Note: the PDK is modified. The flow below ran on ASAP7 with modified .lib files, in which the cells' delays, pin capacitances and power were randomly rescaled. The results are therefore not those of the original ASAP7. The other PDK files (.lef, .gds, wire RC) are unchanged.

### src/rtl/memory_access_sequencer_pkg.sv
// Shared types for the memory access sequencer: controller modes, sequencer
// states and funct3 constants.
// Optional feature macro: JZJCOREF_MEMSEQ_DEBUG_PORT_EN (no effect on this file).
package JZJCoreFTypes;

  typedef enum logic [1:0] {
    NOP           = 2'd0,
    LOAD          = 2'd1,
    STORE_PRELOAD = 2'd2,
    STORE         = 2'd3
  } MemoryMode_t;

  // The SEQ_ prefix keeps these names apart from the MemoryMode_t literals.
  typedef enum logic [2:0] {
    SEQ_IDLE      = 3'd0,
    SEQ_LOAD_ADDR = 3'd1,
    SEQ_LOAD_DATA = 3'd2,
    SEQ_PRELOAD   = 3'd3,
    SEQ_STORE     = 3'd4,
    SEQ_FAULT     = 3'd5
  } MemSeqState_t;

  localparam logic [2:0] FUNCT3_SW = 3'b010;

endpackage

### src/rtl/memory_access_sequencer_if.sv
// Request/response and memory-controller bundle of the memory access sequencer.
// The master side is the sequencer; the slave side is the core, the debug
// requester and the memory controller.
// Optional feature macro: JZJCOREF_MEMSEQ_DEBUG_PORT_EN adds the debug requester.
interface memory_access_sequencer_if;
  import JZJCoreFTypes::*;

  logic        coreReq;
  logic        coreIsStore;
  logic [2:0]  coreFunct3;
  logic        coreAck;
  logic        loadValid;
  MemoryMode_t memoryMode;
  logic [2:0]  funct3Out;
  logic        sourceSelect;
  logic        memoryUnalignedAccess;
  logic        memoryBadFunct3;
  logic        fault;
  logic [1:0]  faultCause;
`ifdef JZJCOREF_MEMSEQ_DEBUG_PORT_EN
  logic        dbgReq;
  logic        dbgIsStore;
  logic [2:0]  dbgFunct3;
  logic        dbgAck;

  modport master (
    input  coreReq, coreIsStore, coreFunct3, memoryUnalignedAccess, memoryBadFunct3,
    input  dbgReq, dbgIsStore, dbgFunct3,
    output coreAck, loadValid, memoryMode, funct3Out, sourceSelect, fault, faultCause,
    output dbgAck
  );

  modport slave (
    output coreReq, coreIsStore, coreFunct3, memoryUnalignedAccess, memoryBadFunct3,
    output dbgReq, dbgIsStore, dbgFunct3,
    input  coreAck, loadValid, memoryMode, funct3Out, sourceSelect, fault, faultCause,
    input  dbgAck
  );
`else
  modport master (
    input  coreReq, coreIsStore, coreFunct3, memoryUnalignedAccess, memoryBadFunct3,
    output coreAck, loadValid, memoryMode, funct3Out, sourceSelect, fault, faultCause
  );

  modport slave (
    output coreReq, coreIsStore, coreFunct3, memoryUnalignedAccess, memoryBadFunct3,
    input  coreAck, loadValid, memoryMode, funct3Out, sourceSelect, fault, faultCause
  );
`endif

endinterface

### src/rtl/memory_access_sequencer_arbiter.sv
// Round-robin arbiter between the core and the debug requester for the single
// memory-controller data port. Only exists when JZJCOREF_MEMSEQ_DEBUG_PORT_EN
// is defined.
`ifdef JZJCOREF_MEMSEQ_DEBUG_PORT_EN
module memory_request_arbiter (
  input  logic clock,
  input  logic reset,
  input  logic coreReq,
  input  logic dbgReq,
  input  logic grantEnable,
  output logic grantValid,
  output logic grantDbg
);

  // 1 = debug was granted last; resetting to debug lets the core win the first tie.
  logic lastGrant;

  assign grantValid = coreReq | dbgReq;
  assign grantDbg   = dbgReq & (~coreReq | ~lastGrant);

  // Remember the winner of every grant actually taken by the sequencer.
  always_ff @(posedge clock) begin
    if (reset) begin
      lastGrant <= 1'b1;
    end else if (grantEnable && grantValid) begin
      lastGrant <= grantDbg;
    end
  end

endmodule
`endif

### src/rtl/memory_access_sequencer.sv
// Sequences memoryMode/funct3 for the memory controller so that every load
// and store (stores always via a preload cycle) completes, and traps
// controller errors into a sticky fault.
// Optional feature macro: JZJCOREF_MEMSEQ_DEBUG_PORT_EN adds a debug requester
// and round-robin arbitration; without it the core is always granted.
//
// state         | meaning
// SEQ_IDLE      | memoryMode NOP, waiting for a grant
// SEQ_LOAD_ADDR | memoryMode LOAD, error flags checked
// SEQ_LOAD_DATA | memoryMode LOAD, loadValid and ack
// SEQ_PRELOAD   | memoryMode STORE_PRELOAD, error flags checked
// SEQ_STORE     | memoryMode STORE, write at end of cycle, ack
// SEQ_FAULT     | sticky fault, requests ignored until reset
module memory_access_sequencer (
  input logic clock,
  input logic reset,
  memory_access_sequencer_if.master bus
);
  import JZJCoreFTypes::*;

  MemSeqState_t state;
  MemoryMode_t  modeReg;
  logic [2:0]   funct3Reg;
  logic         srcReg;
  logic         ackReg;
  logic         loadValidReg;
  logic         faultReg;
  logic [1:0]   causeReg;

  logic         grantValid;
  logic         grantDbg;
  logic         reqIsStore;
  logic [2:0]   reqFunct3;
  logic         memError;

`ifdef JZJCOREF_MEMSEQ_DEBUG_PORT_EN
  memory_request_arbiter arbiter (
    .clock       (clock),
    .reset       (reset),
    .coreReq     (bus.coreReq),
    .dbgReq      (bus.dbgReq),
    .grantEnable (state == SEQ_IDLE),
    .grantValid  (grantValid),
    .grantDbg    (grantDbg)
  );

  assign reqIsStore = grantDbg ? bus.dbgIsStore : bus.coreIsStore;
  assign reqFunct3  = grantDbg ? bus.dbgFunct3  : bus.coreFunct3;
  assign bus.dbgAck = ackReg & srcReg & ~reset;
`else
  assign grantValid = bus.coreReq;
  assign grantDbg   = 1'b0;
  assign reqIsStore = bus.coreIsStore;
  assign reqFunct3  = bus.coreFunct3;
`endif

  assign memError = bus.memoryUnalignedAccess | bus.memoryBadFunct3;

  // Reset gates mode and strobes immediately so a reset during STORE blocks the write.
  assign bus.memoryMode   = reset ? NOP : modeReg;
  assign bus.coreAck      = ackReg & ~srcReg & ~reset;
  assign bus.loadValid    = loadValidReg & ~reset;
  assign bus.funct3Out    = funct3Reg;
  assign bus.sourceSelect = srcReg;
  assign bus.fault        = faultReg;
  assign bus.faultCause   = causeReg;

  // Sequencer FSM; outputs are registered alongside the state they belong to.
  always_ff @(posedge clock) begin
    if (reset) begin
      state        <= SEQ_IDLE;
      modeReg      <= NOP;
      funct3Reg    <= 3'b000;
      srcReg       <= 1'b0;
      ackReg       <= 1'b0;
      loadValidReg <= 1'b0;
      faultReg     <= 1'b0;
      causeReg     <= 2'b00;
    end else begin
      ackReg       <= 1'b0;
      loadValidReg <= 1'b0;
      case (state)
        SEQ_IDLE: begin
          modeReg <= NOP;
          if (grantValid) begin
            funct3Reg <= reqFunct3;
            srcReg    <= grantDbg;
            state     <= reqIsStore ? SEQ_PRELOAD : SEQ_LOAD_ADDR;
            modeReg   <= reqIsStore ? STORE_PRELOAD : LOAD;
          end
        end
        SEQ_LOAD_ADDR: begin
          if (memError) begin
            state    <= SEQ_FAULT;
            modeReg  <= NOP;
            faultReg <= 1'b1;
            causeReg <= {bus.memoryUnalignedAccess, bus.memoryBadFunct3};
          end else begin
            state        <= SEQ_LOAD_DATA;
            modeReg      <= LOAD;
            loadValidReg <= 1'b1;
            ackReg       <= 1'b1;
          end
        end
        SEQ_PRELOAD: begin
          if (memError) begin
            state    <= SEQ_FAULT;
            modeReg  <= NOP;
            faultReg <= 1'b1;
            causeReg <= {bus.memoryUnalignedAccess, bus.memoryBadFunct3};
          end else begin
            state   <= SEQ_STORE;
            modeReg <= STORE;
            ackReg  <= 1'b1;
          end
        end
        SEQ_LOAD_DATA, SEQ_STORE: begin
          state   <= SEQ_IDLE;
          modeReg <= NOP;
        end
        SEQ_FAULT: begin
          modeReg <= NOP;
        end
        default: begin
          state   <= SEQ_IDLE;
          modeReg <= NOP;
        end
      endcase
    end
  end

endmodule

### src/flat_wrapper.sv
// flat-port wrapper written by rule: the top's interface ports become plain ports
module memory_access_sequencer_flat import JZJCoreFTypes::*;
  (clock, reset, bus_coreReq, bus_coreIsStore, bus_coreFunct3, bus_memoryUnalignedAccess, bus_memoryBadFunct3, bus_coreAck, bus_loadValid, bus_memoryMode, bus_funct3Out, bus_sourceSelect, bus_fault, bus_faultCause);
  memory_access_sequencer_if bus_i ();
  input logic clock;
  input logic reset;
  input wire logic [$bits(bus_i.coreReq)-1:0] bus_coreReq;
  input wire logic [$bits(bus_i.coreIsStore)-1:0] bus_coreIsStore;
  input wire logic [$bits(bus_i.coreFunct3)-1:0] bus_coreFunct3;
  input wire logic [$bits(bus_i.memoryUnalignedAccess)-1:0] bus_memoryUnalignedAccess;
  input wire logic [$bits(bus_i.memoryBadFunct3)-1:0] bus_memoryBadFunct3;
  output wire logic [$bits(bus_i.coreAck)-1:0] bus_coreAck;
  output wire logic [$bits(bus_i.loadValid)-1:0] bus_loadValid;
  output wire logic [$bits(bus_i.memoryMode)-1:0] bus_memoryMode;
  output wire logic [$bits(bus_i.funct3Out)-1:0] bus_funct3Out;
  output wire logic [$bits(bus_i.sourceSelect)-1:0] bus_sourceSelect;
  output wire logic [$bits(bus_i.fault)-1:0] bus_fault;
  output wire logic [$bits(bus_i.faultCause)-1:0] bus_faultCause;
  assign bus_i.coreReq = bus_coreReq;
  assign bus_i.coreIsStore = bus_coreIsStore;
  assign bus_i.coreFunct3 = bus_coreFunct3;
  assign bus_i.memoryUnalignedAccess = bus_memoryUnalignedAccess;
  assign bus_i.memoryBadFunct3 = bus_memoryBadFunct3;
  assign bus_coreAck = bus_i.coreAck;
  assign bus_loadValid = bus_i.loadValid;
  assign bus_memoryMode = bus_i.memoryMode;
  assign bus_funct3Out = bus_i.funct3Out;
  assign bus_sourceSelect = bus_i.sourceSelect;
  assign bus_fault = bus_i.fault;
  assign bus_faultCause = bus_i.faultCause;
  memory_access_sequencer u_core (.clock(clock), .reset(reset), .bus(bus_i));
endmodule
### config.mk
export PLATFORM = asap7
export DESIGN_NAME = memory_access_sequencer_flat
export DESIGN_NICKNAME = d
export VERILOG_FILES = /design/src/rtl/memory_access_sequencer_pkg.sv /design/src/rtl/memory_access_sequencer_if.sv /design/src/rtl/memory_access_sequencer_arbiter.sv /design/src/rtl/memory_access_sequencer.sv /design/src/flat_wrapper.sv
export SDC_FILE = /design/constraint.sdc
export NUM_CORES = 1
export LEC_CHECK = 0
export BUFFER_PORTS_ARGS = -buffer_cell BUFx2_ASAP7_75t_R
export CORE_MARGIN = 0.5
export CORE_UTILIZATION = 25
export CORNER = TC
export DETAILED_ROUTE_END_ITERATION = 8
export GPL_TIMING_DRIVEN = 0
export PLACE_DENSITY = 0.44
export SETUP_SLACK_MARGIN = 10.0
export SLEW_MARGIN = 20
export SYNTH_ARGS = -nofsm -noshare
export SYNTH_HDL_FRONTEND = slang
export SYNTH_HIERARCHICAL = 1
export SYNTH_MINIMUM_KEEP_SIZE = 0
export SYNTH_SLANG_ARGS = --single-unit
export TC_NLDM_LIB_FILES = /design/modified/asap7sc7p5t_AO_RVT_TT_nldm_211120.lib /design/modified/asap7sc7p5t_INVBUF_RVT_TT_nldm_220122.lib /design/modified/asap7sc7p5t_OA_RVT_TT_nldm_211120.lib /design/modified/asap7sc7p5t_SIMPLE_RVT_TT_nldm_211120.lib /design/modified/asap7sc7p5t_SEQ_RVT_TT_nldm_220123.lib
### constraint.sdc
# times in ps, capacitances in fF
create_clock -name clock -period 302 [get_ports clock]
set_input_delay 60.4 -clock clock [delete_from_list [all_inputs] [get_ports clock]]
set_output_delay 60.4 -clock clock [all_outputs]
set_load 3 [all_outputs]
### asap7_excerpts/config.mk
# From asap7/config.mk (excerpt)
# A value set with ?= is a default, which the design's own settings replace.
export DONT_USE_CELLS          = *x1p*_ASAP7* *xp*_ASAP7*
export DONT_USE_CELLS          += SDF* ICG*
export PLACE_DENSITY ?= 0.60
export MIN_ROUTING_LAYER       ?= M2
export MIN_CLK_ROUTING_LAYER   ?= M4
export MAX_ROUTING_LAYER       ?= M7
### asap7_excerpts/tech.lef
# From asap7/lef/asap7_tech_1x_201209.lef (excerpt)
LAYER M2
  TYPE ROUTING ;
  DIRECTION HORIZONTAL ;
  WIDTH 0.018 ;
  PITCH 0.045 0.036 ;
END M2
LAYER M3
  TYPE ROUTING ;
  DIRECTION VERTICAL ;
  PITCH 0.036 ;
  WIDTH 0.018 ;
END M3
LAYER M4
  TYPE ROUTING ;
  DIRECTION HORIZONTAL ;
  PITCH 0.048 ;
  WIDTH 0.024 ;
END M4
LAYER M5
  TYPE ROUTING ;
  DIRECTION VERTICAL ;
  PITCH 0.048 ;
  WIDTH 0.024 ;
END M5
LAYER M6
  TYPE ROUTING ;
  DIRECTION HORIZONTAL ;
  PITCH 0.064 ;
  WIDTH 0.032 ;
END M6
LAYER M7
  TYPE ROUTING ;
  DIRECTION VERTICAL ;
  PITCH 0.064 ;
  WIDTH 0.032 ;
  TYPE ROUTING ;
  DIRECTION VERTICAL ;
END M7
# From asap7/lef/asap7sc7p5t_28_R_1x_220121a.lef (excerpt)
SITE asap7sc7p5t
  CLASS CORE ;
  SIZE 0.054 BY 0.270 ;
END asap7sc7p5t
### asap7_excerpts/setRC.tcl
# From asap7/setRC.tcl (excerpt)
# kohm/um and fF/um, for estimates until the routed wires are extracted.
set_layer_rc -layer M2 -resistance 4.62311E-02 -capacitance 1.84542E-01
set_layer_rc -layer M3 -resistance 3.63251E-02 -capacitance 1.53955E-01
set_layer_rc -layer M4 -resistance 2.03083E-02 -capacitance 1.89434E-01
set_layer_rc -layer M5 -resistance 1.93005E-02 -capacitance 1.71593E-01
set_layer_rc -layer M6 -resistance 1.18619E-02 -capacitance 1.76146E-01
set_layer_rc -layer M7 -resistance 1.25311E-02 -capacitance 1.47030E-01
set_wire_rc -signal -resistance 3.23151E-02 -capacitance 1.73323E-01
set_wire_rc -clock -resistance 5.13971E-02 -capacitance 1.44549E-01
### asap7_excerpts/modified/cells.lib
/* Modified .lib (not the original ASAP7 values) */
/* An excerpt, not the whole library; the values are the modified ones that the flow read. It holds,
   for a selection of cell families, the type with the most total area after synthesis of run 1. It
   also covers part of the worst setup path after synthesis of run 1. Delay tables are given for
   some arcs of that path, cut to the rows and columns near its slews and loads. The other tables
   are samples, cut to their first index points. Units and nominal conditions, the same in each
   file, are given once. Other cells, attributes and tables are omitted. */
/* /design/modified/asap7sc7p5t_AO_RVT_TT_nldm_211120.lib (modified) */
library (asap7sc7p5t_AO_RVT_TT_nldm_211120) {
  delay_model : table_lookup;
  capacitive_load_unit (1,ff);
  leakage_power_unit : "1pW";
  time_unit : "1ps";
  voltage_unit : "1V";
  nom_voltage : 0.7;
  lu_table_template (delay_template_7x7_x1) {
    variable_1 : input_net_transition;
    variable_2 : total_output_net_capacitance;
  }
  cell (AOI21x1_ASAP7_75t_R) {
    area : 0.11664;
    leakage_power () {
      value : 177.743;
    }
    pin (Y) {
      direction : output;
      function : "(!A1 * !B) + (!A2 * !B)";
      timing () {
        related_pin : "A1";
        timing_sense : negative_unate;
        timing_type : combinational;
        cell_rise (delay_template_7x7_x1) {
          index_1 ("5, 10, 20");
          index_2 ("0.36, 0.72");
          values ( \
            "12.9117, 15.3263", \
            "14.8825, 17.2742", \
            "17.8231, 20.7023" \
          );
        }
      }
    }
    pin (A1) {
      direction : input;
      capacitance : 0.789889;
    }
    pin (A2) {
      direction : input;
      capacitance : 0.683935;
    }
    pin (B) {
      direction : input;
      capacitance : 0.805403;
    }
  }
}
/* /design/modified/asap7sc7p5t_INVBUF_RVT_TT_nldm_220122.lib (modified) */
library (asap7sc7p5t_INVBUF_RVT_TT_nldm_211120) {
  lu_table_template (delay_template_7x7_x1) {
    variable_1 : input_net_transition;
    variable_2 : total_output_net_capacitance;
  }
  power_lut_template (power_template_7x7_x1) {
    variable_1 : input_transition_time;
    variable_2 : total_output_net_capacitance;
  }
  cell (BUFx2_ASAP7_75t_R) {
    area : 0.0729;
    pin (Y) {
      direction : output;
      function : "A";
      timing () {
        related_pin : "A";
        timing_sense : positive_unate;
        timing_type : combinational;
        cell_rise (delay_template_7x7_x1) {
          index_1 ("10, 20");
          index_2 ("1.44, 2.88");
          values ( \
            "19.1276, 22.4455", \
            "22.4298, 25.7702" \
          );
        }
      }
    }
    pin (A) {
      direction : input;
      capacitance : 0.544965;
    }
  }
  cell (BUFx6f_ASAP7_75t_R) {
    area : 0.1458;
    leakage_power () {
      value : 1068.2;
    }
    pin (Y) {
      direction : output;
      function : "A";
      internal_power () {
        related_pin : "A";
        rise_power (power_template_7x7_x1) {
          index_1 ("5, 10");
          index_2 ("2.88, 5.76");
          values ( \
            "0.495712, 0.518167", \
            "0.485507, 0.506349" \
          );
        }
      }
    }
    pin (A) {
      direction : input;
      capacitance : 1.22693;
    }
  }
  cell (INVx1_ASAP7_75t_R) {
    area : 0.04374;
    leakage_power () {
      value : 121.246;
    }
    pin (Y) {
      direction : output;
      function : "!A";
      timing () {
        related_pin : "A";
        timing_sense : negative_unate;
        timing_type : combinational;
        cell_rise (delay_template_7x7_x1) {
          index_1 ("20, 40, 80");
          index_2 ("0.72, 1.44, 2.88");
          values ( \
            "15.419, 20.3072, 28.1489", \
            "20.8676, 27.5291, 37.554", \
            "28.0415, 37.404, 51.5251" \
          );
        }
      }
      internal_power () {
        related_pin : "A";
        rise_power (power_template_7x7_x1) {
          index_1 ("5, 10, 20");
          index_2 ("0.72, 1.44");
          values ( \
            "0.0644353, 0.0661212", \
            "0.0616056, 0.0631961", \
            "0.0606134, 0.0616189" \
          );
        }
      }
    }
    pin (A) {
      direction : input;
      capacitance : 0.638526;
    }
  }
}
/* /design/modified/asap7sc7p5t_OA_RVT_TT_nldm_211120.lib (modified) */
library (asap7sc7p5t_OA_RVT_TT_nldm_211120) {
  lu_table_template (delay_template_7x7_x1) {
    variable_1 : input_net_transition;
    variable_2 : total_output_net_capacitance;
  }
  cell (OA211x2_ASAP7_75t_R) {
    area : 0.11664;
    leakage_power () {
      value : 324.814;
    }
    pin (Y) {
      direction : output;
      function : "(A1 * B * C) + (A2 * B * C)";
      timing () {
        related_pin : "A1";
        timing_sense : positive_unate;
        timing_type : combinational;
        cell_rise (delay_template_7x7_x1) {
          index_1 ("20, 40, 80");
          index_2 ("1.44, 2.88");
          values ( \
            "46.984, 53.3531", \
            "55.8191, 62.2142", \
            "68.7344, 75.2464" \
          );
        }
      }
    }
    pin (A1) {
      direction : input;
      capacitance : 0.405116;
    }
    pin (A2) {
      direction : input;
      capacitance : 0.429034;
    }
    pin (B) {
      direction : input;
      capacitance : 0.326864;
    }
    pin (C) {
      direction : input;
      capacitance : 0.335697;
    }
  }
}
/* /design/modified/asap7sc7p5t_SIMPLE_RVT_TT_nldm_211120.lib (modified) */
library (asap7sc7p5t_SIMPLE_RVT_TT_nldm_211120) {
  lu_table_template (delay_template_7x7_x1) {
    variable_1 : input_net_transition;
    variable_2 : total_output_net_capacitance;
  }
  cell (AND2x2_ASAP7_75t_R) {
    area : 0.08748;
    leakage_power () {
      value : 317.546;
    }
    pin (Y) {
      direction : output;
      function : "(A * B)";
    }
    pin (A) {
      direction : input;
      capacitance : 0.338328;
    }
    pin (B) {
      direction : input;
      capacitance : 0.368425;
    }
  }
  cell (AND3x1_ASAP7_75t_R) {
    area : 0.08748;
    pin (Y) {
      direction : output;
      function : "(A * B * C)";
      timing () {
        related_pin : "B";
        timing_sense : positive_unate;
        timing_type : combinational;
        cell_rise (delay_template_7x7_x1) {
          index_1 ("40, 80");
          index_2 ("1.44, 2.88");
          values ( \
            "40.5801, 48.3647", \
            "47.5569, 55.4877" \
          );
        }
      }
    }
    pin (A) {
      direction : input;
      capacitance : 0.412828;
    }
    pin (B) {
      direction : input;
      capacitance : 0.387111;
    }
    pin (C) {
      direction : input;
      capacitance : 0.386603;
    }
  }
  cell (NAND2x1_ASAP7_75t_R) {
    area : 0.08748;
    leakage_power () {
      value : 191.595;
    }
    pin (Y) {
      direction : output;
      function : "(!A) + (!B)";
      timing () {
        related_pin : "A";
        timing_sense : negative_unate;
        timing_type : combinational;
        cell_rise (delay_template_7x7_x1) {
          index_1 ("5, 10, 20");
          index_2 ("0.72, 1.44, 2.88");
          values ( \
            "11.1035, 14.2752, 20.4614", \
            "12.939, 16.2148, 22.3803", \
            "16.8532, 20.0673, 26.3093" \
          );
        }
      }
    }
    pin (A) {
      direction : input;
      capacitance : 0.81195;
    }
    pin (B) {
      direction : input;
      capacitance : 0.812071;
    }
  }
  cell (NOR2x1_ASAP7_75t_R) {
    area : 0.08748;
    leakage_power () {
      value : 105.04;
    }
    pin (Y) {
      direction : output;
      function : "(!A * !B)";
      timing () {
        related_pin : "A";
        timing_sense : negative_unate;
        timing_type : combinational;
        cell_rise (delay_template_7x7_x1) {
          index_1 ("5, 10");
          index_2 ("0.72, 1.44, 2.88");
          values ( \
            "11.2054, 14.5927, 21.2658", \
            "13.0207, 16.4348, 23.1426" \
          );
        }
      }
    }
    pin (A) {
      direction : input;
      capacitance : 0.75102;
    }
    pin (B) {
      direction : input;
      capacitance : 0.762885;
    }
  }
  cell (OR3x1_ASAP7_75t_R) {
    area : 0.08748;
    leakage_power () {
      value : 274.626;
    }
    pin (Y) {
      direction : output;
      function : "(A) + (B) + (C)";
      timing () {
        related_pin : "A";
        timing_sense : positive_unate;
        timing_type : combinational;
        cell_rise (delay_template_7x7_x1) {
          index_1 ("5, 10");
          index_2 ("0.72, 1.44, 2.88");
          values ( \
            "19.691, 24.2202, 32.8274", \
            "22.171, 26.6917, 35.3125" \
          );
        }
      }
    }
    pin (A) {
      direction : input;
      capacitance : 0.467292;
    }
    pin (B) {
      direction : input;
      capacitance : 0.436919;
    }
    pin (C) {
      direction : input;
      capacitance : 0.437145;
    }
  }
  cell (TIELOx1_ASAP7_75t_R) {
    area : 0.04374;
    leakage_power () {
      value : 2.15227;
    }
    pin (L) {
      direction : output;
      function : "0";
    }
  }
}
/* /design/modified/asap7sc7p5t_SEQ_RVT_TT_nldm_220123.lib (modified) */
library (asap7sc7p5t_SEQ_RVT_TT_nldm_220123) {
  lu_table_template (delay_template_7x7) {
    variable_1 : input_net_transition;
    variable_2 : total_output_net_capacitance;
  }
  power_lut_template (passive_power_template_7x1) {
    variable_1 : input_transition_time;
  }
  cell (DFFHQNx1_ASAP7_75t_R) {
    area : 0.2916;
    leakage_power () {
      value : 431.906;
    }
    pin (QN) {
      direction : output;
      function : "IQN";
      timing () {
        related_pin : "CLK";
        timing_sense : non_unate;
        timing_type : rising_edge;
        cell_fall (delay_template_7x7) {
          index_1 ("5, 10");
          index_2 ("2.88, 5.76");
          values ( \
            "110.816, 134.178", \
            "114.084, 137.446" \
          );
        }
      }
    }
    pin (CLK) {
      direction : input;
      capacitance : 0.50322;
      internal_power () {
        when : "(!D * !QN)";
        fall_power (passive_power_template_7x1) {
          index_1 ("5, 10, 20");
          values ( \
            "0.516453, 0.513365, 0.508055" \
          );
        }
      }
    }
    pin (D) {
      direction : input;
      capacitance : 0.592351;
    }
    ff (IQN,IQNN) {
      clocked_on : "CLK";
      next_state : "!D";
    }
  }
}
(results with the modified .lib)
-- Word level (Yosys, flattened, before mapping)
Cells that the tools add are included.
- mux-type cells: 12
- bitwise gates (word level): 7
- reduce and logical (&&, ||, !) cells: 7
- eq/ne operators: 4
- operators with widths (kind ; number):
    $pmux 3 s4 ; 1
    $mux 2 ; 5
    $mux 3 ; 2
    $pmux 2 s3 ; 1
    $reduce_and 2->1 ; 3
    $reduce_or 2->1 ; 3
    $not 1->1 ; 4
    $eq 3x1->1 const B ; 1
    $eq 3x2->1 const B ; 1
    $eq 3x3->1 const B ; 1
    $logic_not 3->1 ; 1
    $mux 1 ; 3
    $and 1x1->1 ; 2
    $ne 2x2->1 const B ; 1
    $or 1x1->1 ; 1
- register bits after elaboration: 13
- output and inout bits: 11
- input port bits: 9

-- Depth between registers and ports, before layout
Gate-level depths: netlist of run 1.
- depth in word-level cells: 4
- mapped depth: 6

-- Least setup slack after synthesis of run 1
No wires, ideal clock.
- path kind: flip-flop to flip-flop
- start point: reg u_core.state[0]
- end point: reg u_core.state[1]
- arrival: 272.9 ps
- path slack: 0.0 ps
- clock period less this slack: 302.0 ps
- required time: 272.9 ps
- library setup time: 29.1 ps
- cell stages (with the launch flop): 5
- path through: DFFHQNx1 INVx1 AND3x1 OA211x2 BUFx2
- cells in the longest elaborated chain, start to end: 3
- elaborated cells between the ends (all ways): 8
- those cells by class: eq/ne: 4; mux: 1; bitwise: 1; reduce/logical: 2
- RTL lines (element ; RTL line ; source):
    start: declaration ; memory_access_sequencer.sv:21 ; MemSeqState_t state;
    start signal: assignment ; memory_access_sequencer.sv:88 ; state <= reqIsStore ? SEQ_PRELOAD : SEQ_LOAD_ADDR;
    $logic_not 3->1 or $eq 3x3->1 (tied branches) ; memory_access_sequencer.sv:82 ; case (state)
    $ne 2x2->1 (no source line) or $not 1->1 (tied branches) ; - ;
    $reduce_and 2->1 (no source line) ; - ;
Several ways; a longest one is shown, not always the timed one.
A chain may end at the register's enable or synchronous reset.

-- Worst setup path after layout of run 1
Same ends and word-level chain as after synthesis.

-- The excerpt's cells in the synthesized netlist of run 1
- instances and area (library cell ; number ; area of all instances (sq um)):
    DFFHQNx1 ; 13 ; 3.791
    BUFx6f ; 5 ; 0.729
    INVx1 ; 14 ; 0.612
    OA211x2 ; 5 ; 0.583
    NOR2x1 ; 6 ; 0.525
    AOI21x1 ; 4 ; 0.467
    BUFx2 ; 4 ; 0.292
    AND2x2 ; 3 ; 0.262
    AND3x1 ; 3 ; 0.262
    NAND2x1 ; 3 ; 0.262
    OR3x1 ; 2 ; 0.175
    TIELOx1 ; 1 ; 0.044
    types not in the excerpt (9) ; 13 ; 1.633
    total ; 76 ; 9.637

-- Worst setup path after synthesis of run 1, arc by arc
No wires, ideal clock.
- path kind: flip-flop to flip-flop
- clock arrival at the launching flip-flop: 0.0 ps
- arcs (library cell ; timing arc ; transitions ; slew at the input (ps) ; load capacitance (fF) ; arc delay (ps)):
    DFFHQNx1 ; CLK->QN ; rise->fall ; 0.0 ; 3.77 ; 114.7
    INVx1 ; A->Y ; fall->rise ; 76.3 ; 2.71 ; 48.6
    AND3x1 ; B->Y ; rise->rise ; 56.5 ; 1.61 ; 44.4
    OA211x2 ; A1->Y ; rise->rise ; 25.2 ; 0.54 ; 45.3
    BUFx2 ; A->Y ; rise->rise ; 18.3 ; 0.59 ; 19.9
- arrival: 272.9 ps
- required time: 272.9 ps
- path slack: 0.0 ps

(results with the modified .lib)
==> summary.txt, run 1 <==
Run status
  • Status: finished, final reports clean

Critical path
  • Slowest cell on the critical path: DFFHQNx1
  • Worst flop-to-flop path startpoint: u_core/state[0]$_SDFFE_PP0P_
  • R2R depth: 4
  • CP endpoint kind: flip-flop
  • Kind of critical path: flip-flop to flip-flop
  • CP max FO: 6
  • Reg2Reg Setup Slack: 15 ps
  • Crit path DAT: 314 ps
  • WP data required: 329 ps
  • Reg-to-Reg End: u_core/state[1]$_SDFFE_PP0P_
  • Worst path max stage delay: 110 ps
  • Cell Chain, Critical Path: INVx1, AND3x1, OA211x2, BUFx3
  • Startpoint types: flip-flop

Route
  • Total Wirelength: 159 microns
  • DRT iter0 DRCs: 3
  • Detailed Routing Iterations Pass 1: 2
  • Routed vias: 639
  • Wire per inst: 1.10 microns
  • Avg Vias per Cell: 4.44
  • DRC Markers: 0
  • DRT antenna net count: 0

Logic synthesis
  • Mapped Area: 9.64 sq um
  • Synth Area per Inst: 0.127 sq um
  • Syn nets: 85
  • Count leader, synth: INVx1
  • Synth cell count leaders: INVx1, DFFHQNx1, NOR2x1
  • Synth top area share: 0.393
  • Post-synthesis sequential area ratio: 0.393
  • Synth unique cells: 21
  • YS warnings: 33
  • Ranking of synthesized cells by area: DFFHQNx1, BUFx6f, INVx1
  • Yosys top cell by area: DFFHQNx1
  • #FFs+latches synth: 13
  • Cell count after synthesis: 76
  • Post-synth ARST share: 0
  • Synth Flop Type: DFFHQNx1

Min path
  • Hold depth: 2
  • Hold WC Path Type: input port to flip-flop
  • Worst hold start: reset
  • Hold path endpoint: u_core/bus.fault$_SDFFE_PP0P_

Placed design
  • DPL Wire Length: 111 microns
  • Gpl congestion: 0.469
  • Number of buffers added on ports: 17
  • Placed Cells: 137

Global routing
  • First-pass GRT wire length: 269 microns
  • Pin count of the biggest net entering global routing: 11
  • Number of global-route vias before repair: 657
  • Grt ovf: 0
  • Total GRT Usage: 0.0428

STA
  • Rel. slew slack: 0.822
  • Crit share post-route: 0.952
  • Min Tclk post-route: 287 ps
  • Max Fclk: 3480 MHz
  • Setup TNS: 0 ps
  • Final hold vios: 0
  • Final Setup Violations: 0
  • Worst Skew: 3.82 ps
  • RSZ-0062 raised after global routing: true
  • Slew Viols, Final: 0
  • Worst-margin pin slew: 56.9 ps
  • WHS: 24.7 ps

Floorplanning
  • Die height: 7.21 microns
  • FP Rows: 22
  • # IOs: 20
  • Die W: 7.21 microns
  • DIE AREA: 52.0 sq um
  • Starting density of the core: 0.264
  • Core box area: 36.6 sq um

Pwr
  • Peak supply drop: 1980 uV
  • Final Power: 0.124 mW
  • Leak Pwr: 25.0 nW
  • PwrDens: 9750 nW/um^2

Layout
  • Area Overhead vs Synth: 31.6%
  • Share of layout cells above drive strength 1: 0.510
  • Nets: 110
  • Diodes inserted: 0
  • Non-Filler Instances: 144

CTS
  • CTS tree: done
  • Clock Latency Late Sink: 43 ps
  • H-tree depth: 1
  • CTS Buf Count: 3
  • CTS root buffer: BUFx2
  • Clock Tree Buf Depth: 2
  • Clock Sinks: 13
  • CTS Hold Buffers Added: 0
  • Clock transition at path regs: 26 ps

Job
  • Max-cap violations: 0
-- through the flow --
stage                     worst slack, ps  utilization  cell area [sq um]
after global routing                 1.51        0.347               12.7
after global placement              -29.0        0.333               12.2
after detailed placement            -27.1        0.333               12.2
final                                14.6        0.347               12.7
after CTS                            13.7        0.354               12.9
after floorplan                      1.97            -               9.65
-- registers in the layout (all words and copies together) (netlist names) --
| register | cells |
|---|---|
| u_core/loadValidReg | 1 |
| u_core/bus.funct3Out | 3 |
| u_core/bus.faultCause | 2 |
| u_core/bus.fault | 1 |
| u_core/state | 3 |
| u_core/modeReg | 2 |
| u_core/ackReg | 1 |
-- critical path, delay by kind of cell, from the launching register on --
| family | cells | cell delay (ps) |
|---|---|---|
| simple gates | 1 | 49 |
| compound gates | 1 | 48 |
| flops | 1 | 110 |
| buf+inv | 2 | 64 |
-- per-layer routing --
metal  share of wire  vias up  wire length (microns)  GRT usage
M1                 -      284                      -          -
M2              0.42      306                     67     0.0931
M3              0.45       34                     72     0.0792
M4             0.069       15                     11     0.0141
M5             0.050        0                      8     0.0246
M6                 0        0                      0          0
M7                 0        -                      0          0
-- cells in the final DEF (no fill, tap or decap) --
cell	netlist	routed
AND2x2	3	3
AND3x1	3	3
AND4x1	2	2
AND4x2	2	2
AO31x2	1	1
AOI21x1	4	4
BUFx10	0	1
BUFx2	4	23
BUFx3	0	7
BUFx4f	1	1
BUFx6f	5	2
DFFHQNx1	13	13
INVx1	14	14
INVx5	1	1
NAND2x1	3	3
NOR2x1	6	6
OA211x2	5	5
OA21x2	3	3
OA31x2	1	1
OR2x4	1	1
OR3x1	2	2
OR4x1	1	1
TIELOx1	1	1
-- where the power goes --
part	total, mW	internal (mW)	switching (mW)
registers	0.0524	0.0508	0.00163
logic	0.0292	0.0148	0.0144
clock network	0.0420	0.0238	0.0182
total	0.124	0.0894	0.0342
-- layout make-up --
cell class              count  area (sq um)
repair buffers             23          1.76
multi-input cells          37          3.95
well taps                  44          1.28
plain buffers               7         0.714
flip-flops and latches     13          3.79
inverters                  15         0.714
fillers                   189          23.9
tie cells                   1        0.0437
clock buffers               4         0.423
-- cells by family (layout without fill, tap and decap cells) --
family | count (synthesis) | after routing | synth area share
and+or+nand+nor | 23 | 23 | 0.222
DFF | 13 | 13 | 0.393
other | 1 | 1 | 0.00454
AOI/OAI and AO/OA | 14 | 14 | 0.188
buffers and inverters | 25 | 49 | 0.192
-- worst max-delay path by stage --
stage	to	startpoint
after global routing	u_core/state[1]$_SDFFE_PP0P_	u_core/state[0]$_SDFFE_PP0P_
final	u_core/state[1]$_SDFFE_PP0P_	u_core/state[0]$_SDFFE_PP0P_
after detailed placement	u_core/state[1]$_SDFFE_PP0P_	u_core/state[0]$_SDFFE_PP0P_
after CTS	u_core/state[1]$_SDFFE_PP0P_	u_core/state[0]$_SDFFE_PP0P_
after floorplan	u_core/state[1]$_SDFFE_PP0P_	u_core/state[0]$_SDFFE_PP0P_
after global placement	u_core/state[1]$_SDFFE_PP0P_	u_core/state[0]$_SDFFE_PP0P_
-- repair_timing --
action                     in CTS  in global routing
gates cloned                    0                  1
gates resized for setup         0                  1
setup endpoints to repair       9                  4
setup buffers                   4                  1
pin swaps                       0                  4
Power figures use the tool's default switching activity.
==> inputs of run 2 (changes only) <==
- BUFFER_PORTS_ARGS: -buffer_cell BUFx2_ASAP7_75t_R -> -buffer_cell BUFx4_ASAP7_75t_R
(results with the modified .lib)
==> run 2 against run 1 <==
Against the previous run: count of clock-buffer cells in the layout stayed put; critical path depth increased by 2; worst hold slack gained 0.56 ps; clock power down 28%; first-iteration DRC count rose to 5.3 times the previous value; register-to-register slack got worse by 4 ps; via count up 2.3%; utilization grew 1.8 points; clock skew decreased by 1.0 ps; power decreased by 6.1%; sequential cell count stayed put; maximum frequency shrank 1.4%.
==> summary.txt, run 2 (synthesis results as in run 1) <==
Run status
  • Status: finished, final reports clean

Layout
  • Non-Filler Instances: 146 (+1.4%)
  • Share of layout cells above drive strength 1: 0.520 (+0.00961)
  • Nets: 112 (+1.8%)
  • Final Util: 0.364 (+0.0175)
  • Storage cell area: 3.79 sq um (unchanged)
  • Footprint of the multi-input gates: 3.95 sq um (unchanged)
  • Diodes inserted: 0 (unchanged)
  • Fill count: 186 (-1.6%)
  • Most common cell after layout, fill and taps aside: BUFx4
  • Most frequent cells in the layout: BUFx4, INVx1, DFFHQNx1, BUFx2
  • Area Overhead vs Synth: 38.3%

STA
  • Slew Viols, Final: 0 (unchanged)
  • Rel. slew slack: 0.830 (+0.00761)
  • Max Fclk: 3430 MHz (-1.4%)
  • RSZ-0062 raised after global routing: true
  • Crit share post-route: 0.965 (+0.0136)
  • Min Tclk post-route: 292 ps (+4.10 ps)
  • Final hold vios: 0 (unchanged)
  • Final Setup Violations: 0 (unchanged)
  • Worst Skew: 2.79 ps (-1.03 ps)
  • Worst-margin pin slew: 54.5 ps (-2.44 ps)

CTS
  • CTS tree: done
  • Clock Tree Buf Depth: 2 (unchanged)
  • CTS Buf Count: 3 (unchanged)
  • Post-cts resize count: 0 (unchanged)
  • H-tree depth: 1 (unchanged)
  • CTS root buffer: BUFx2
  • Clock Sinks: 13 (unchanged)
  • Clock Latency Late Sink: 42 ps (about the same)
  • CTS Hold Buffers Added: 0 (unchanged)
  • Clock transition at path regs: 24 ps (-2 ps)

Pwr
  • PwrDens: 8710 nW/um^2 (-11%)
  • Leak Pwr: 28.8 nW (+15%)
  • Peak supply drop: 1690 uV (-14%)
  • Final Power: 0.116 mW (-6.1%)

Critical path
  • Cell Chain, Critical Path: BUFx3, AND4x1, BUFx6f, NAND2x1, OA211x2, BUFx6f
  • Crit path DAT: 333 ps (+19 ps)
  • WP data required: 343 ps (+15 ps)
  • Worst Setup SP: u_core/state[0]$_SDFFE_PP0P_
  • CP max FO: 5 (-1)
  • Most frequent cell on the critical path: BUFx6f
  • Startpoint types: flip-flop
  • CP endpoint kind: flip-flop
  • Worst path max stage delay: 112 ps (+2 ps)
  • Critical path buffers and inverters: 3 (+1)
  • Top delay family on crit path: flip-flops
  • Kind of critical path: flip-flop to flip-flop
  • Slowest cell on the critical path: DFFHQNx1
  • Worst flop-to-flop path startpoint: u_core/state[0]$_SDFFE_PP0P_

Floorplanning
  • # IOs: 20 (unchanged)
  • Die height: 7.21 microns (unchanged)
  • DIE AREA: 52.0 sq um (unchanged)
  • FP Rows: 22 (unchanged)
  • Die W: 7.21 microns (unchanged)
  • Core box area: 36.6 sq um (unchanged)
  • Starting density of the core: 0.264 (unchanged)

Placed design
  • Number of buffers added on ports: 17 (unchanged)
  • Gpl congestion: 0.469 (unchanged)
  • DPL Wire Length: 107 microns (-3.3%)
  • Placed Cells: 137 (unchanged)

Route
  • Avg Vias per Cell: 4.48 (+0.95%)
  • DRT antenna net count: 0 (unchanged)
  • Detailed Routing Iterations Pass 1: 2 (unchanged)
  • Routed vias: 654 (+2.3%)
  • DRC Markers: 0 (unchanged)
  • DRT iter0 DRCs: 16 (+13)
  • Total Wirelength: 156 microns (-1.9%)
  • Wire per inst: 1.07 microns (-3.2%)

Job
  • Max-cap violations: 0 (unchanged)

Global routing
  • Number of global-route vias before repair: 618 (-5.9%)
  • M3 usage: 0.0728 (-0.00644)
  • Grt ovf: 0 (unchanged)
  • M2 Usage GRT: 0.0863 (-0.00673)
  • Total GRT Usage: 0.0410 (-0.00176)
  • M4 GRT Util: 0.0240 (+0.00995)
  • GRT busiest layer: M2
  • First-pass GRT wire length: 253 microns (-5.9%)
  • Pin count of the biggest net entering global routing: 11 (unchanged)

Min path
  • Worst hold start: reset
  • Hold WC Path Type: input port to flip-flop
[run 2: cell count changes in the layout (fill, tap and decap cells not counted)]
cell	delta
BUFx4	+17
BUFx2	-15
BUFx6f	+2
BUFx10	-1
BUFx3	-1
[run 2: layout make-up]
class	count	share of cell area
multi-input cells	37	0.296
flip-flops and latches	13	0.284
repair buffers	23	0.168
well taps	44	0.0963
plain buffers	9	0.0755
inverters	15	0.0536
clock buffers	4	0.0219
tie cells	1	0.00328
[run 2: path summary, 6_finish.rpt]
| path | endpoint | slack [ps] | cells after the start |
|---|---|---|---|
| min reg2reg | u_core/bus.fault$_SDFFE_PP0P_ | 99 | 1 |
| max | u_core/bus.funct3Out[2]$_SDFFE_PP0P_ | 10 | 6 |
| min | u_core/state[0]$_SDFFE_PP0P_ | 25 | 2 |
| max reg2reg | u_core/bus.funct3Out[2]$_SDFFE_PP0P_ | 10 | 6 |
[run 2: timing repair]
action | CTS | global route
setup endpoints to repair | 8 | 2
cloned | 0 | 1
pin swaps | 0 | 2
setup buffers | 4 | 1
[run 2: routing by layer]
layer	vias to the layer above	wire, microns	part of all wire
M7	-	0	0
M6	0	0	0
M5	0	7	0.045
M4	14	13	0.083
M3	34	69	0.44
M2	318	65	0.42
M1	288	-	-
[run 2: power breakdown]
group / internal [mW] / switching, mW
combinational: 0.0189 / 0.0146
sequential: 0.0508 / 0.00161
clock: 0.0133 / 0.0167
[run 2: metrics by stage]
stage,area (sq um),setup TNS (ps),hold slack [ps],worst slack [ps]
after floorplan,9.65,0,76.9,1.97
after global placement,12.7,-94.3,80.9,-29.3
after detailed placement,12.7,-62.9,81.1,-22.4
after CTS,13.3,0,24.6,14.5
after global routing,13.3,0,22.8,6.51
final,13.3,0,25.3,10.5
==> inputs of run 3 (changes only) <==
- CTS_CLUSTER_DIAMETER: not set -> 40
- RECOVER_POWER: not set -> 100
(results with the modified .lib)
==> run 3 against run 2 <==
Against the previous run: routed wire length increased by 0.64%; die area unchanged; worst hold slack about the same; count of clock-buffer cells in the layout unchanged; via count unchanged; highest routed layer unchanged; first-iteration DRC count unchanged; maximum frequency decreased by 0.72%; cell count unchanged; critical path type unchanged; critical path depth unchanged; combinational power decreased by 1%; cell area decreased by 0.55%.
==> summary.txt, run 3 (synthesis results as in run 1) <==
Route
  • Detailed Routing Iterations Pass 1: 2 (unchanged)
  • Routed vias: 654 (unchanged)
  • Avg Vias per Cell: 4.48 (unchanged)
  • DRT iter0 DRCs: 16 (unchanged)
  • DRT antenna net count: 0 (unchanged)
  • Total Wirelength: 157 microns (+0.64%)
  • Wire per inst: 1.08 microns (+0.64%)
  • DRC Markers: 0 (unchanged)

Floorplanning
  • Die W: 7.21 microns (unchanged)
  • Starting density of the core: 0.264 (unchanged)
  • DIE AREA: 52.0 sq um (unchanged)
  • FP Rows: 22 (unchanged)
  • Die height: 7.21 microns (unchanged)
  • Core box area: 36.6 sq um (unchanged)
  • # IOs: 20 (unchanged)

STA
  • Setup TNS: 0 ps (unchanged)
  • Max Fclk: 3410 MHz (-0.72%)
  • Min Tclk post-route: 294 ps (+2.11 ps)
  • RSZ-0062 raised after global routing: true
  • Crit share post-route: 0.972 (+0.00699)
  • Worst Skew: 2.73 ps (-0.0603 ps)
  • Final worst slack: 8.35 ps (-2.11 ps)
  • WHS: 25.2 ps (-0.0172 ps)
  • Final hold vios: 0 (unchanged)
  • Final Setup Violations: 0 (unchanged)
  • Worst-margin pin slew: 55.1 ps (+0.625 ps)
  • Slew Viols, Final: 0 (unchanged)
  • Rel. slew slack: 0.828 (-0.00195)

CTS
  • Clock Latency Late Sink: 42 ps (about the same)
  • CTS tree: done
  • Clock Tree Buf Depth: 2 (unchanged)
  • Clock Sinks: 13 (unchanged)
  • CTS Buf Count: 3 (unchanged)
  • CTS root buffer: BUFx2
  • Clock transition at path regs: 24 ps (about the same)
  • Post-cts resize count: 0 (unchanged)
  • H-tree depth: 1 (unchanged)

Pwr
  • Leak Pwr: 28.2 nW (-2.1%)
  • PwrDens: 8710 nW/um^2 (about the same)
  • Peak supply drop: 1680 uV (-0.87%)

Layout
  • Area Overhead vs Synth: 37.5%
  • Diodes inserted: 0 (unchanged)
  • Fill count: 187 (+0.54%)
  • Final Cell Area: 13.3 sq um (-0.55%)
  • Non-Filler Instances: 146 (unchanged)
  • Share of layout cells above drive strength 1: 0.520 (unchanged)
  • Most common cell after layout, fill and taps aside: BUFx4
  • Most frequent cells in the layout: BUFx4, INVx1, DFFHQNx1, BUFx2, NOR2x1
  • Nets: 112 (unchanged)

Critical path
  • CP max FO: 5 (unchanged)
  • Startpoint types: flip-flop
  • Crit path DAT: 335 ps (+2 ps)
  • Reg2Reg Setup Slack: 8 ps (-2 ps)
  • CP endpoint kind: flip-flop
  • WP data required: 343 ps (about the same)
  • Kind of critical path: flip-flop to flip-flop

Min path
  • Hold WC Path Type: input port to flip-flop

Run status
  • Status: finished, final reports clean

Placed design
  • Gpl congestion: 0.469 (unchanged)
  • DPL Wire Length: 107 microns (unchanged)
  • Placed Cells: 137 (unchanged)
  • Placed Area: 12.7 sq um (unchanged)
  • Number of buffers added on ports: 17 (unchanged)
  • DP Worst Slack: -22.4 ps (unchanged)

Global routing
  • Pin count of the biggest net entering global routing: 11 (unchanged)
  • Grt ovf: 0 (unchanged)
  • First-pass GRT wire length: 253 microns (unchanged)
  • Number of global-route vias before repair: 618 (unchanged)
  • Total GRT Usage: 0.0410 (unchanged)

Job
  • Max-cap violations: 0 (unchanged)
-- run 3: cell types whose count changed in the layout (fill, tap and decap cells not counted) --
cell | previous run | this run
BUFx2 | 8 | 10
BUFx3 | 6 | 4
BUFx4 | 17 | 18
BUFx6f | 4 | 3
-- run 3: timing repair --
item / CTS / global route
gates cloned: 0 / 1
pin swaps: 0 / 2
endpoints found under the setup margin: 8 / 2
setup buffers: 4 / 1
hold buffers: 0 / 0
-- run 3: area by class of cell --
type,count,area [sq um],share of cell area
Timing Repair Buffer,23,2.22,0.167
Sequential cell,13,3.79,0.286
Multi-Input combinational cell,37,3.95,0.298
Buffer,9,0.962,0.0726
Tap cell,44,1.28,0.0968
Inverter,15,0.714,0.0539
Clock buffer,4,0.292,0.0220
Tie cell,1,0.0437,0.00330
-- run 3: worst paths after layout --
kind                                 start                              endpoint  depth (start not counted)
max           u_core/state[0]$_SDFFE_PP0P_  u_core/bus.funct3Out[2]$_SDFFE_PP0P_                          6
min                                  reset          u_core/state[0]$_SDFFE_PP0P_                          2
max reg2reg   u_core/state[0]$_SDFFE_PP0P_  u_core/bus.funct3Out[2]$_SDFFE_PP0P_                          6
min reg2reg  u_core/bus.fault$_SDFFE_PP0P_         u_core/bus.fault$_SDFFE_PP0P_                          1
-- run 3: power by group --
part | leakage, nW | internal (mW) | switching, mW
clock | 0.712 | 0.0133 | 0.0167
combinational | 22.1 | 0.0184 | 0.0147
sequential | 5.46 | 0.0508 | 0.00153
-- run 3: worst max-delay path: stages, from the launching register on --
cell	delay [ps]
DFFHQNx1	111
BUFx2	31
AND4x1	43
BUFx6f	24
NAND2x1	8
OA211x2	55
BUFx6f	21
-- run 3: per-layer routing --
layer,vias to the layer above,global-route usage,wire (microns)
M4,14,0.0240,14
M1,288,-,-
M2,315,0.0863,64
M3,37,0.0728,69
M6,0,0,0
M5,0,0.0202,7
M7,-,0,0
-- run 3: per-stage QoR --
stage,utilization,total power [mW]
6_report,0.362,0.115
5_1_grt,0.362,0.121
4_1_cts,0.364,0.117
3_5_place_dp,0.346,0.0857
3_3_place_gp,0.346,0.0859
2_1_floorplan,-,0.0768
